**config.mk**
```make
export PLATFORM = ihp-sg13g2
export DESIGN_NAME = rsp_read_multi
export DESIGN_NICKNAME = d
export VERILOG_FILES = /design/src/rtl/rsp_read_multi.sv
export SDC_FILE = /design/constraint.sdc
export NUM_CORES = 1
export LEC_CHECK = 0
export ABC_CLOCK_PERIOD_IN_PS = 3150
export BUFFER_PORTS_ARGS = -buffer_cell sg13g2_buf_2
export CAP_MARGIN = 30
export CELL_PAD_IN_SITES_DETAIL_PLACEMENT = 0
export CELL_PAD_IN_SITES_GLOBAL_PLACEMENT = 1
export CORE_UTILIZATION = 50
export DETAILED_ROUTE_END_ITERATION = 7
export GPL_TIMING_DRIVEN = 1
export PLACE_DENSITY_LB_ADDON = 0.1
export REMOVE_ABC_BUFFERS = 1
export SETUP_SLACK_MARGIN = 0.5
export SLEW_MARGIN = 25
export SYNTH_ARGS = -nofsm -noshare
export SYNTH_HDL_FRONTEND = slang
export SYNTH_SLANG_ARGS = --single-unit
```
**constraint.sdc**
```tcl
create_clock -name clk_i -period 3.15 [get_ports clk_i]
set_clock_uncertainty 0.1 [all_clocks]
set_input_delay 0.315 -clock clk_i [delete_from_list [all_inputs] [get_ports clk_i]]
set_output_delay 0.315 -clock clk_i [all_outputs]
set_load 0.1 [all_outputs]
```
**src/rtl/rsp_read_multi.sv**
```systemverilog
// CMD-line response receiver: short/long/R3 frames, NCR start-bit timeout, CRC7/index/end-bit checks.
// Define SDHCI_RSP_BUSY_EN to add the R1b DAT0 busy wait after the response.
module rsp_read_multi #(
  parameter int unsigned TimeoutCycles = 64,
  parameter int unsigned CntWidth      = 8,
  parameter bit          MaskOutput    = 1'b1
) (
  input  logic         clk_i,
  input  logic         rst_i,
  input  logic         clk_en_i,
  input  logic         cmd_i,
  input  logic         dat0_i,
  input  logic         start_i,
  input  logic         abort_i,
  input  logic [1:0]   rsp_type_i,
  input  logic [5:0]   cmd_idx_i,
  input  logic         rsp_busy_i,
  output logic         busy_o,
  output logic         receiving_o,
  output logic         done_o,
  output logic [119:0] rsp_o,
  output logic [5:0]   index_o,
  output logic         timeout_err_o,
  output logic         crc_err_o,
  output logic         end_bit_err_o,
  output logic         index_err_o,
  output logic         busy_done_o
);

  typedef enum logic [2:0] {
    IDLE,
    WAIT_START,
    SHIFT,
    CHECK
`ifdef SDHCI_RSP_BUSY_EN
    , BUSY_WAIT
`endif
  } state_t;

  state_t              state;
  logic [CntWidth-1:0] cnt;
  logic [126:0]        sr;
  logic [127:0]        sr_next;
  logic [6:0]          crc;
  logic [6:0]          crc_next;
  logic [1:0]          rtype;
  logic [5:0]          exp_idx;
  logic [119:0]        rsp_q;
  logic                rsp_valid;
  logic [5:0]          index_q;
  logic                timeout_err;
  logic                crc_err;
  logic                end_bit_err;
  logic                index_err;
  logic                done;
  logic                is_long;
  logic                last_bit;
  logic                crc_en;
  logic                fb;
`ifdef SDHCI_RSP_BUSY_EN
  logic                rbusy;
  logic                busy_done;
`endif

  // sr_next keeps b1 onward with the bit being sampled at [0], so the
  // CRC/end/index/payload fields land at fixed offsets for both frame lengths.
  always_comb begin
    is_long  = (rtype == 2'b10);
    sr_next  = {sr, cmd_i};
    last_bit = is_long ? (cnt == CntWidth'(135)) : (cnt == CntWidth'(47));
    crc_en   = is_long ? ((cnt >= CntWidth'(8)) && (cnt <= CntWidth'(127)))
                       : (cnt <= CntWidth'(39));
    fb       = crc[6] ^ cmd_i;
    crc_next = crc;
    if (crc_en) begin
      crc_next = {crc[5:3], crc[2] ^ fb, crc[1:0], fb};
    end
  end

  always_ff @(posedge clk_i) begin
    if (rst_i) begin
      state       <= IDLE;
      cnt         <= '0;
      sr          <= '0;
      crc         <= '0;
      rtype       <= '0;
      exp_idx     <= '0;
      rsp_q       <= '0;
      rsp_valid   <= 1'b0;
      index_q     <= '0;
      timeout_err <= 1'b0;
      crc_err     <= 1'b0;
      end_bit_err <= 1'b0;
      index_err   <= 1'b0;
      done        <= 1'b0;
`ifdef SDHCI_RSP_BUSY_EN
      rbusy       <= 1'b0;
      busy_done   <= 1'b0;
`endif
    end else begin
      done <= 1'b0;
`ifdef SDHCI_RSP_BUSY_EN
      busy_done <= 1'b0;
`endif
      if (abort_i && (state != IDLE)) begin
        state <= IDLE;
        cnt   <= '0;
      end else begin
        case (state)
          IDLE: begin
            if (start_i && (rsp_type_i != 2'b00)) begin
              state     <= WAIT_START;
              cnt       <= '0;
              rtype     <= rsp_type_i;
              exp_idx   <= cmd_idx_i;
              rsp_valid <= 1'b0;
`ifdef SDHCI_RSP_BUSY_EN
              rbusy     <= rsp_busy_i;
`endif
            end
          end
          WAIT_START: begin
            if (clk_en_i) begin
              if (!cmd_i) begin
                state <= SHIFT;
                cnt   <= CntWidth'(1);
                crc   <= '0;
              end else if (cnt == CntWidth'(TimeoutCycles - 1)) begin
                state       <= CHECK;
                done        <= 1'b1;
                timeout_err <= 1'b1;
                crc_err     <= 1'b0;
                end_bit_err <= 1'b0;
                index_err   <= 1'b0;
                rsp_q       <= '0;
                index_q     <= '0;
              end else begin
                cnt <= cnt + CntWidth'(1);
              end
            end
          end
          SHIFT: begin
            if (clk_en_i) begin
              sr  <= sr_next[126:0];
              crc <= crc_next;
              cnt <= cnt + CntWidth'(1);
              if (last_bit) begin
                state       <= CHECK;
                done        <= 1'b1;
                rsp_valid   <= 1'b1;
                timeout_err <= 1'b0;
                end_bit_err <= ~cmd_i;
                crc_err     <= (rtype != 2'b11) && (crc != sr_next[7:1]);
                index_err   <= (rtype == 2'b01) &&
                               ((sr_next[45:40] != exp_idx) || sr_next[46]);
                if (is_long) begin
                  rsp_q   <= sr_next[127:8];
                  index_q <= '0;
                end else begin
                  rsp_q   <= {88'd0, sr_next[39:8]};
                  index_q <= sr_next[45:40];
                end
              end
            end
          end
          CHECK: begin
            cnt <= '0;
`ifdef SDHCI_RSP_BUSY_EN
            state <= (rbusy && !timeout_err) ? BUSY_WAIT : IDLE;
`else
            state <= IDLE;
`endif
          end
`ifdef SDHCI_RSP_BUSY_EN
          BUSY_WAIT: begin
            if (clk_en_i && dat0_i) begin
              state     <= IDLE;
              busy_done <= 1'b1;
            end
          end
`endif
          default: state <= IDLE;
        endcase
      end
    end
  end

  assign busy_o        = (state != IDLE);
  assign receiving_o   = (state == SHIFT) || (state == CHECK);
  assign done_o        = done;
  assign rsp_o         = (MaskOutput && !rsp_valid) ? '0 : rsp_q;
  assign index_o       = index_q;
  assign timeout_err_o = timeout_err;
  assign crc_err_o     = crc_err;
  assign end_bit_err_o = end_bit_err;
  assign index_err_o   = index_err;

`ifdef SDHCI_RSP_BUSY_EN
  assign busy_done_o = busy_done;
`else
  logic unused_busy_inputs;
  assign unused_busy_inputs = dat0_i ^ rsp_busy_i;
  assign busy_done_o        = 1'b0;
`endif

endmodule

```
==> impl_metrics.tcl, run 1 <==
set metrics [dict create \
    status "finished, final reports clean" \
    drt-vias-per-instance 5.537 \
    critPathSlowestCell "nand3_1" \
    slew_headroom_pct 77.57 \
    num_antenna_cells 0 \
    layout_commonest_cell "nand2_1" \
    cellLeakagePower_nw 1301 \
    avgRoutedWirePerCell_um 22.88 \
    path_buf_inv 3 \
    num_rows 58 \
    start_util_pct 51.01 \
    grt_setup_unrepaired "no" \
    drv_fanout 0 \
    yosysSeqAreaShare_pct 55.98 \
    wl_metal4_um 848 \
    area_growth_pct 21.19 \
    cts_inserted_buffers 45 \
    cap_violations 0 \
    post-cts-setup-buffers 0 \
    metal2_length_mm 25.39 \
    hold_viol 0 \
    cts_buffer_depth 3 \
    dieArea_um2 66540 \
    max_freq_mhz 430.2 \
    final.min_clock_period_ns 2.324 \
    tap_cells 0 \
    stdcell_count 2024 \
    critPathMostFrequentCell "buf_1" \
    cp_max_fo 8 \
    setup_tns_ns 0 \
    cts_resized 0 \
    antenna_left 0 \
    hpwl_mm 36.14 \
    drv_slew 0 \
    port_buffers 146 \
    synth-seq-cells 284 \
    layout.area.seq_um2 13910 \
    synth.distinct_cells 34 \
    grt_max_degree 9 \
    htree_levels 3 \
    first_iter_violations 473 \
    min_path_type "input port to flop" \
    critPathKind "flop to flop" \
    metal3_length_mm 20.07 \
    synth.avg_cell_area_um2 16.67 \
    nets 2037 \
    crit_path_cell_trace "nand3b_1 -> nor4_2 -> nand3_1 -> and2_1 -> buf_1 -> buf_1 -> buf_1 -> o21ai_1" \
    ff2ff_setup_slack_ns 0.83 \
    antenna_found_initial 0 \
    overflow 0 \
    cpLargestDelayFamily "simple AND/OR/NAND/NOR gates" \
    arrival_ns 2.39 \
    min_period_over_period_pct 73.79 \
    grt.total_usage_pct 9.162 \
    clock-sinks 284 \
    die_y_um 258.0 \
    path_depth 8 \
    cts_tree "built" \
    r2r_cells 8 \
    p_per_area_nw_per_um2 270.9 \
    final_cell_mix "411 x nand2_1, 284 x dfrbpq_1, 284 x tiehi" \
    syn_area_um2 24850 \
    fillers 2601 \
    max_stage_delay_ns 0.39 \
    whs_path_depth 3 \
    worst_setup_hold_path_clk_slew_ns 0.03 \
    core_um2 48720 \
    cts_hold_buf 0 \
    grt_pass1_vias 11500 \
    vdd_drop_max_mv 6.946 \
    synth_top_area_share_pct 55.98 \
    place.gp.congestion 0.4881 \
    post-place-cells 1974 \
    setup_viol 0 \
    io_pins 150 \
    yosys_warnings 1 \
    via_count 11210 \
    ys_top_cells_by_area "dfrbpq_1 56%, nand2_1 12%, nand4_1 5.7%" \
    cp-start-kind "flop" \
    dieWidth_um 258.0 \
    required_ns 3.22 \
    drive_gt1_share_pct 10.03 \
    clockRootBuffer "buf_8" \
    grt_pass1_wl_mm 74.16 \
    firstDrtPassIters 4 \
    syn_inst 1491 \
    end_kind "flop" \
    multi_input_area_um2 9261 \
    wl_mm 46.31 \
    clock_latency_ns 0.31 \
    yosysTopAreaCell "dfrbpq_1" \
    tightest_slew_ns 0.5625 \
    ys.flop_type "dfrbpq_1" \
    drc 0 \
]
==> synthesized netlist by cell type (6+ instances only) <==
master and instances:
a21oi_1 150, a221oi_1 7, and2_1 130, buf_1 88
buf_16 9, buf_2 37, buf_4 6, buf_8 6
dfrbpq_1 284, inv_1 10, mux2_1 10, nand2_1 411
nand3_1 6, nand4_1 129, nor2_1 10, nor2b_1 13
nor4_1 8, o21ai_1 134, xor2_1 11
==> kinds of logic (layout without fill, tap and decap cells) <==
kind of cell	after synthesis	in the layout	synth area share (%)
buffers and inverters	156	406	6.702
xor gates and xnor gates	15	15	0.8760
other	2	285	0.05840
DFF	284	284	55.98
and+or+nand+nor	730	730	24.73
AOI/OAI and AO/OA	294	294	10.92
muxes	10	10	0.7300
==> stage by stage <==
stage	util, %	total power [mW]	hold slack (ns)	worst slack [ns]	cell area [µm²]
final	61.82	8.159	0.07909	0.8256	30120
after global routing	61.82	8.352	0.04523	0.5985	30120
after CTS	61.82	8.195	0.05245	0.8181	30120
after detailed placement	57.63	5.090	0.1807	0.6566	28080
after global placement	57.63	5.089	0.1793	0.7390	28080
after floorplan	-	5.028	0.1673	-2.401	25300
==> power breakdown <==
group | switching [mW] | internal [mW]
sequential | 0.00565 | 4.90
clock | 1.05 | 2.05
combinational | 0.122 | 0.0315
total | 1.18 | 6.98
==> sequential cells by signal, indices dropped and copies added, names as in the netlist <==
name           count
end_bit_err_o      1
cnt                8
rsp_q            120
timeout_err_o      1
crc_err_o          1
sr               127
index_err_o        1
index_o            6
state              2
done_o             1
rsp_valid          1
exp_idx            6
crc                7
rtype              2
==> worst paths after layout <==
kind | from | endpoint
worst max register to register | state[1] | rsp_q[78]
worst max-delay path | state[1] | rsp_q[78]
worst min register to register | rsp_q[6] | rsp_q[6]
worst min-delay path | cmd_idx_i[4] | exp_idx[4]
==> metal layers <==
layer | global-route usage [%] | part of all wire (%)
Metal5 | 0 | 0
Metal4 | 0 | 1.8
Metal3 | 14.18 | 43
Metal2 | 23.35 | 55
==> worst reg2reg max path: cells and delay by family (launching register included) <==
kind | cells | stage delay [ns]
and+or+nand+nor | 4 | 1.20
buffers and inverters | 3 | 0.54
AOI/OAI and AO/OA | 1 | 0.12
DFF | 1 | 0.22
==> final cells by class <==
cell class | instances | share of cell area [%]
tie cells | 285 | 6.867
multi-input cells | 1049 | 30.75
clock buffers | 49 | 6.729
repair buffers | 346 | 9.247
inverters | 10 | 0.1807
flip-flops and latches | 284 | 46.19
clock inverters | 1 | 0.03614
Note: power is estimated with default switching activity, not from simulation.
==> run 2: changes to the inputs <==
Settings changed: ABC_CLOCK_PERIOD_IN_PS 3150 to 2100, CORE_UTILIZATION 50 to 43.
Clock period 3.15 ns to 2.1 ns, I/O delays scaled along.
==> run 2 against run 1 <==
Compared with the run above:
- sequential power rose by 50%
- design area up 4.1%
- sequential share of layout area fell by 1.8 points
- global-route usage shrank 0.91 points
- worst setup slack worse by 0.25 ns
- via count increased by 0.53%
- count of clock-buffer cells in the layout did not move
- cell count up 2.4%
- critical path type unchanged
- highest routed layer unchanged
==> impl_metrics.tcl, run 2 (synthesis results as in run 1) <==
set metrics [dict create \
    worst_setup_hold_path_clk_slew_ns 0.03 \
    clock-sinks 284 \
    grt_pass1_wl_mm 76.42 \
    stdcell_count 2072 \
    cap_violations 0 \
    grtUsagemetal3_pct 13.30 \
    p_per_area_nw_per_um2 391.7 \
    setup_tns_ns 0 \
    timing.rr.start "cnt[4]" \
    cp-start-kind "flop" \
    hold_viol 0 \
    max_stage_delay_ns 0.22 \
    num_antenna_cells 0 \
    grt_pass1_vias 11780 \
    required_ns 2.16 \
    wl_mm 48.31 \
    layout_commonest_cell "nand2_1" \
    wl_metal4_um 742 \
    metal2_length_mm 26.15 \
    cellLeakagePower_nw 1768 \
    port_buffers 146 \
    use_metal4_pct 0 \
    drive_gt1_share_pct 14.29 \
    drt-vias-per-instance 5.437 \
    metal3_length_mm 21.42 \
    clock_latency_ns 0.30 \
    tightest_slew_ns 0.3096 \
    grt-busiest-layer "Metal2" \
    grt_setup_unrepaired "no" \
    htree_levels 3 \
    grt_max_degree 9 \
    hpwl_mm 37.06 \
    setup_slack_ns 0.5781 \
    whs_ns 0.03214 \
    end_kind "flop" \
    fillers 3238 \
    min_from "clk_en_i" \
    clockRootBuffer "buf_8" \
    reg_top3 "sr (127), rsp_q (120), cnt (8)" \
    area_growth_pct 26.19 \
    regMostFlops "sr" \
    critPathSlowestCell "dfrbpq_1" \
    place.gp.congestion 0.4803 \
    cpLargestDelayFamily "simple AND/OR/NAND/NOR gates" \
    final.min_clock_period_ns 1.522 \
    num_rows 63 \
    metal2_usage_pct 20.39 \
    status "finished, final reports clean" \
    core_um2 57150 \
    critPathMostFrequentCell "o21ai_1" \
    r2r_cells 7 \
    io_pins 150 \
    avgRoutedWirePerCell_um 23.32 \
    drv_fanout 0 \
    die_y_um 275.4 \
    min_path_type "input port to flop" \
    dieArea_um2 75850 \
    dieWidth_um 275.4 \
    postLayoutCellArea_um2 31360 \
    ff2ff_setup_slack_ns 0.58 \
    first_iter_violations 459 \
    whs_path_depth 3 \
    utilization_pct 54.88 \
    r2r_end "rsp_q[27]" \
    nets 2085 \
    cts_inserted_buffers 45 \
    drv_slew 0 \
    cts_tree "built" \
    max_freq_mhz 657.1 \
    final_cell_mix "411 x nand2_1, 284 x tiehi, 275 x dfrbpq_1" \
    tap_cells 0 \
    antenna_found_initial 0 \
    largest_reg_flops 127 \
    cts_buffer_depth 3 \
    slew_headroom_pct 87.65 \
    critPathKind "flop to flop" \
    grt.total_usage_pct 8.249 \
    crit_path_cell_trace "or2_1 -> nor4_2 -> o21ai_1 -> and2_2 -> buf_8 -> buf_1 -> o21ai_1" \
    vdd_drop_max_mv 12.41 \
    drc 0 \
    firstDrtPassIters 4 \
    arrival_ns 1.59 \
    overflow 0 \
    start_util_pct 43.49 \
    dpl-instance-area_um2 28560 \
    min_period_over_period_pct 72.47 \
    cp_max_fo 7 \
    p_total_mw 12.29 \
    pre_cts_slack_ns 0.2458 \
    setup_viol 0 \
    post-place-cells 1996 \
    holdPathEnd "state[1]" \
    path_buf_inv 2 \
    antenna_left 0 \
    via_count 11270 \
]
[run 2: power by group]
part	switching, mW	internal [mW]
Clock	1.60	3.08
Combinational	0.187	0.0624
Sequential	0.00859	7.35
[run 2: final cells by class]
type                    count  area [µm²]  area share, %
tie cells                 285        2068          6.595
multi-input cells        1049        9311          29.69
clock buffers              49        2027          6.462
repair buffers            394        3961          12.63
flip-flops and latches    284       13930          44.41
inverters                  10       56.25         0.1793
clock inverters             1       10.89        0.03471
[run 2: worst min-delay path, cell delays in order]
cell,delay [ns]
buf_2,0.08
nand3_1,0.04
a21oi_1,0.06
[run 2: routing by layer]
layer / vias up / part of all wire (%)
Metal3: 138 / 44
Metal5: - / 0
Metal2: 4968 / 54
Metal1: 6160 / -
Metal4: 0 / 1.5
[run 2: worst max path at each step]
| stage | startpoint | endpoint | slack [ns] | cells after the start |
|---|---|---|---|---|
| final | cnt[4] | rsp_q[27] | 0.58 | 7 |
| after global routing | state[1] | rsp_q[61] | 0.47 | 9 |
| after CTS | rsp_valid | rsp_o[82] | 0.45 | 5 |
| after detailed placement | cmd_i | rsp_q[13] | 0.25 | 8 |
| after global placement | cmd_i | rsp_q[98] | 0.26 | 8 |
| after floorplan | rtype[1] | crc_err_o | -3.45 | 5 |
[run 2: what timing repair did]
item                       4_1_cts  5_1_grt
setup endpoints to repair      221      279
setup buffers                    4       14
cloned                           0        0
hold endpoints to repair         8        0
hold buffers                     8        0
gates resized for setup         51       50
pin swaps                        1       12
==> run 3: changes to the inputs <==
Settings changed: ABC_AREA set to 1, ABC_CLOCK_PERIOD_IN_PS 2100 to 1300, CORE_UTILIZATION 43 to 42.
Clock period 2.1 ns to 1.3 ns, I/O delays scaled along.
==> run 3 against run 2 <==
Compared with the run above:
- the run now ends with negative setup slack unresolved
- fmax up 3.3%
- synthesized cell count up 27%
- sequential share of layout area down 14 points
- design area up 45%
- power up 130%
- area after synthesis up 6.1%
- clock power up 62%
- routed wire length up 17%
- utilization up 19 points
- count of clock-buffer cells in the layout unchanged
- critical path depth up 8
- critical endpoint is now crc[3]
- largest power group unchanged
==> impl_metrics.tcl, run 3 <==
set metrics [dict create \
    yosys_warnings 1 \
    fillers 2576 \
    firstDrtPassIters 4 \
    ys_top_cells_by_area "dfrbpq_1 53%, nand2_1 12%, nor2_1 6.9%" \
    final.min_clock_period_ns 1.474 \
    overflow 0 \
    whs_ns 0.02744 \
    multi_input_area_um2 10620 \
    synth_top_area_share_pct 52.76 \
    drc 0 \
    place.gp.congestion 0.4769 \
    min_path_type "input port to flop" \
    dpl-instance-area_um2 36770 \
    area_growth_pct 72.53 \
    synth_comb_area_leader "simple AND/OR/NAND/NOR gates" \
    final_cell_mix "295 x nand2_1, 284 x tiehi, 265 x buf_16, 265 x dfrbpq_1, 202 x nor2_1" \
    vdd_drop_max_mv 17.41 \
    drv_slew 0 \
    die_y_um 285.6 \
    htree_levels 3 \
    reg_top3 "sr (127), rsp_q (120), cnt (8)" \
    via_count 13430 \
    num_rows 65 \
    min_period_over_period_pct 113.4 \
    hpwl_mm 39.99 \
    arrival_ns 1.56 \
    cellLeakagePower_nw 1574 \
    layout_commonest_cell "nand2_1" \
    num_antenna_cells 0 \
    grt_pass1_wl_mm 89.10 \
    nets 2680 \
    slew_headroom_pct 91.42 \
    synth.distinct_cells 27 \
    dieWidth_um 285.6 \
    drv_fanout 0 \
    violations "negative setup slack" \
    muxShareOfSynthArea_pct 0 \
    critPathMostFrequentCell "buf_1" \
    synthSimpleGateAreaFrac_pct 26.19 \
    hold_viol 0 \
    max_freq_mhz 678.6 \
    first_iter_violations 564 \
    grt.total_usage_pct 8.955 \
    avgRoutedWirePerCell_um 21.24 \
    tap_cells 0 \
    path_buf_inv 8 \
    cap_violations 0 \
    antenna_found_initial 0 \
    grt_max_degree 9 \
    p_per_area_nw_per_um2 610.8 \
    synth_xor_area_share_pct 0.7156 \
    critPathKind "flop to flop" \
    critPathSlowestCell "dfrbpq_2" \
    grt_setup_unrepaired "yes" \
    drt-vias-per-instance 5.034 \
    dieArea_um2 81550 \
    cts_inserted_buffers 45 \
    netlist_top_cells_count "443 x nand2_1, 284 x dfrbpq_1, 260 x inv_1, 251 x nor2_1, 156 x a21oi_1" \
    largest_reg_flops 127 \
    postLayoutCellArea_um2 45490 \
    ys.flop_type "dfrbpq_1" \
    syn_inst 1891 \
    cts_tree "built" \
    start_util_pct 42.91 \
    drive_gt1_share_pct 31.01 \
    setup_tns_ns -14.42 \
    yosysTopAreaCell "dfrbpq_1" \
    status "finished with violations" \
    clock-sinks 284 \
    synth-compound-area-share_pct 10.23 \
    io_pins 150 \
    cp_max_fo 8 \
    regMostFlops "sr" \
    port_buffers 146 \
    synth-seq-cells 284 \
    antenna_left 0 \
    cp-start-kind "flop" \
    yosysSeqAreaShare_pct 52.76 \
    clockRootBuffer "buf_8" \
    synth.avg_cell_area_um2 13.94 \
    wl_mm 56.64 \
    p_total_mw 27.79 \
    utilization_pct 74.04 \
    setup_viol 159 \
    setup_slack_ns -0.1736 \
    max_stage_delay_ns 0.19 \
    core_um2 61440 \
    clock_latency_ns 0.31 \
    tightest_slew_ns 0.2152 \
    layout.area.seq_um2 13950 \
    end_kind "flop" \
    cpLargestDelayFamily "buffers and inverters" \
    crit_path_cell_trace "inv_2 -> nand3_1 -> buf_1 -> buf_1 -> buf_1 -> buf_1 -> buf_1 -> buf_1 -> nand2b_1 -> nand3_1 -> nand2_2 -> nand2_2 -> buf_2 -> a21oi_2 -> nor2_1" \
    cts_buffer_depth 3 \
    worst_setup_hold_path_clk_slew_ns 0.03 \
    grt_pass1_vias 13830 \
    required_ns 1.38 \
    syn_area_um2 26370 \
    synthMostInstantiatedCell "nand2_1" \
]
run 3: final timing paths:
path / end / slack (ns) / start / cells after the start
worst max-delay path: crc[3] / -0.17 / rtype[0] / 15
worst min-delay path: state[0] / 0.03 / abort_i / 4
worst max register to register: crc[3] / -0.17 / rtype[0] / 15
worst min register to register: sr[71] / 0.20 / sr[71] / 2
run 3: layout make-up:
class	instances	share of cell area, %
Inverter	262	4.415
Tie cell	285	4.547
Sequential cell	284	30.66
Timing Repair Buffer	579	32.55
Clock inverter	1	0.02393
Clock buffer	49	4.455
Multi-Input combinational cell	1207	23.35
run 3: cells by family (layout without fill, tap and decap cells):
| logic type | after synthesis | after routing |
|---|---|---|
| AND/OR/NAND/NOR | 898 | 898 |
| XOR/XNOR | 13 | 13 |
| AO/OA/AOI/OAI | 296 | 296 |
| flip-flops | 284 | 284 |
| buffers and inverters | 398 | 891 |
| other | 2 | 285 |
run 3: per-layer routing:
metal / up-vias / routed length, µm / GRT usage, %
Metal3: 184 / 22610 / 13.43
Metal5: - / 0 / 0
Metal4: 0 / 1097 / 0.1315
Metal2: 5866 / 32940 / 23.23
Metal1: 7375 / - / -
run 3: where the power goes:
part / switching [mW] / internal [mW]
sequential: 0.561 / 13.4
clock: 2.60 / 4.97
combinational: 2.91 / 3.37
run 3: timing repair:
item,in CTS,in global routing
endpoints found under the setup margin,417,417
resized for setup,638,169
pin swaps,58,30
hold buffers,10,0
hold endpoints to repair,13,0
setup buffers,82,16
run 3: through the flow:
step           std cells  setup WS, ns
6_report            2667       -0.1736
5_1_grt             2667       -0.2781
4_1_cts             2651       -0.1685
3_5_place_dp        2509       -0.3657
3_3_place_gp        2505       -0.1307
2_1_floorplan       2038        -4.786
run 3: worst reg2reg max path, stage delays in order (launching register included):
cell      delay (ns)
dfrbpq_2        0.19
inv_2           0.03
nand3_1         0.12
buf_1           0.10
buf_1           0.07
buf_1           0.06
buf_1           0.07
buf_1           0.06
buf_1           0.06
nand2b_1        0.08
nand3_1         0.06
nand2_2         0.06
nand2_2         0.09
buf_2           0.11
a21oi_2         0.03
nor2_1          0.07
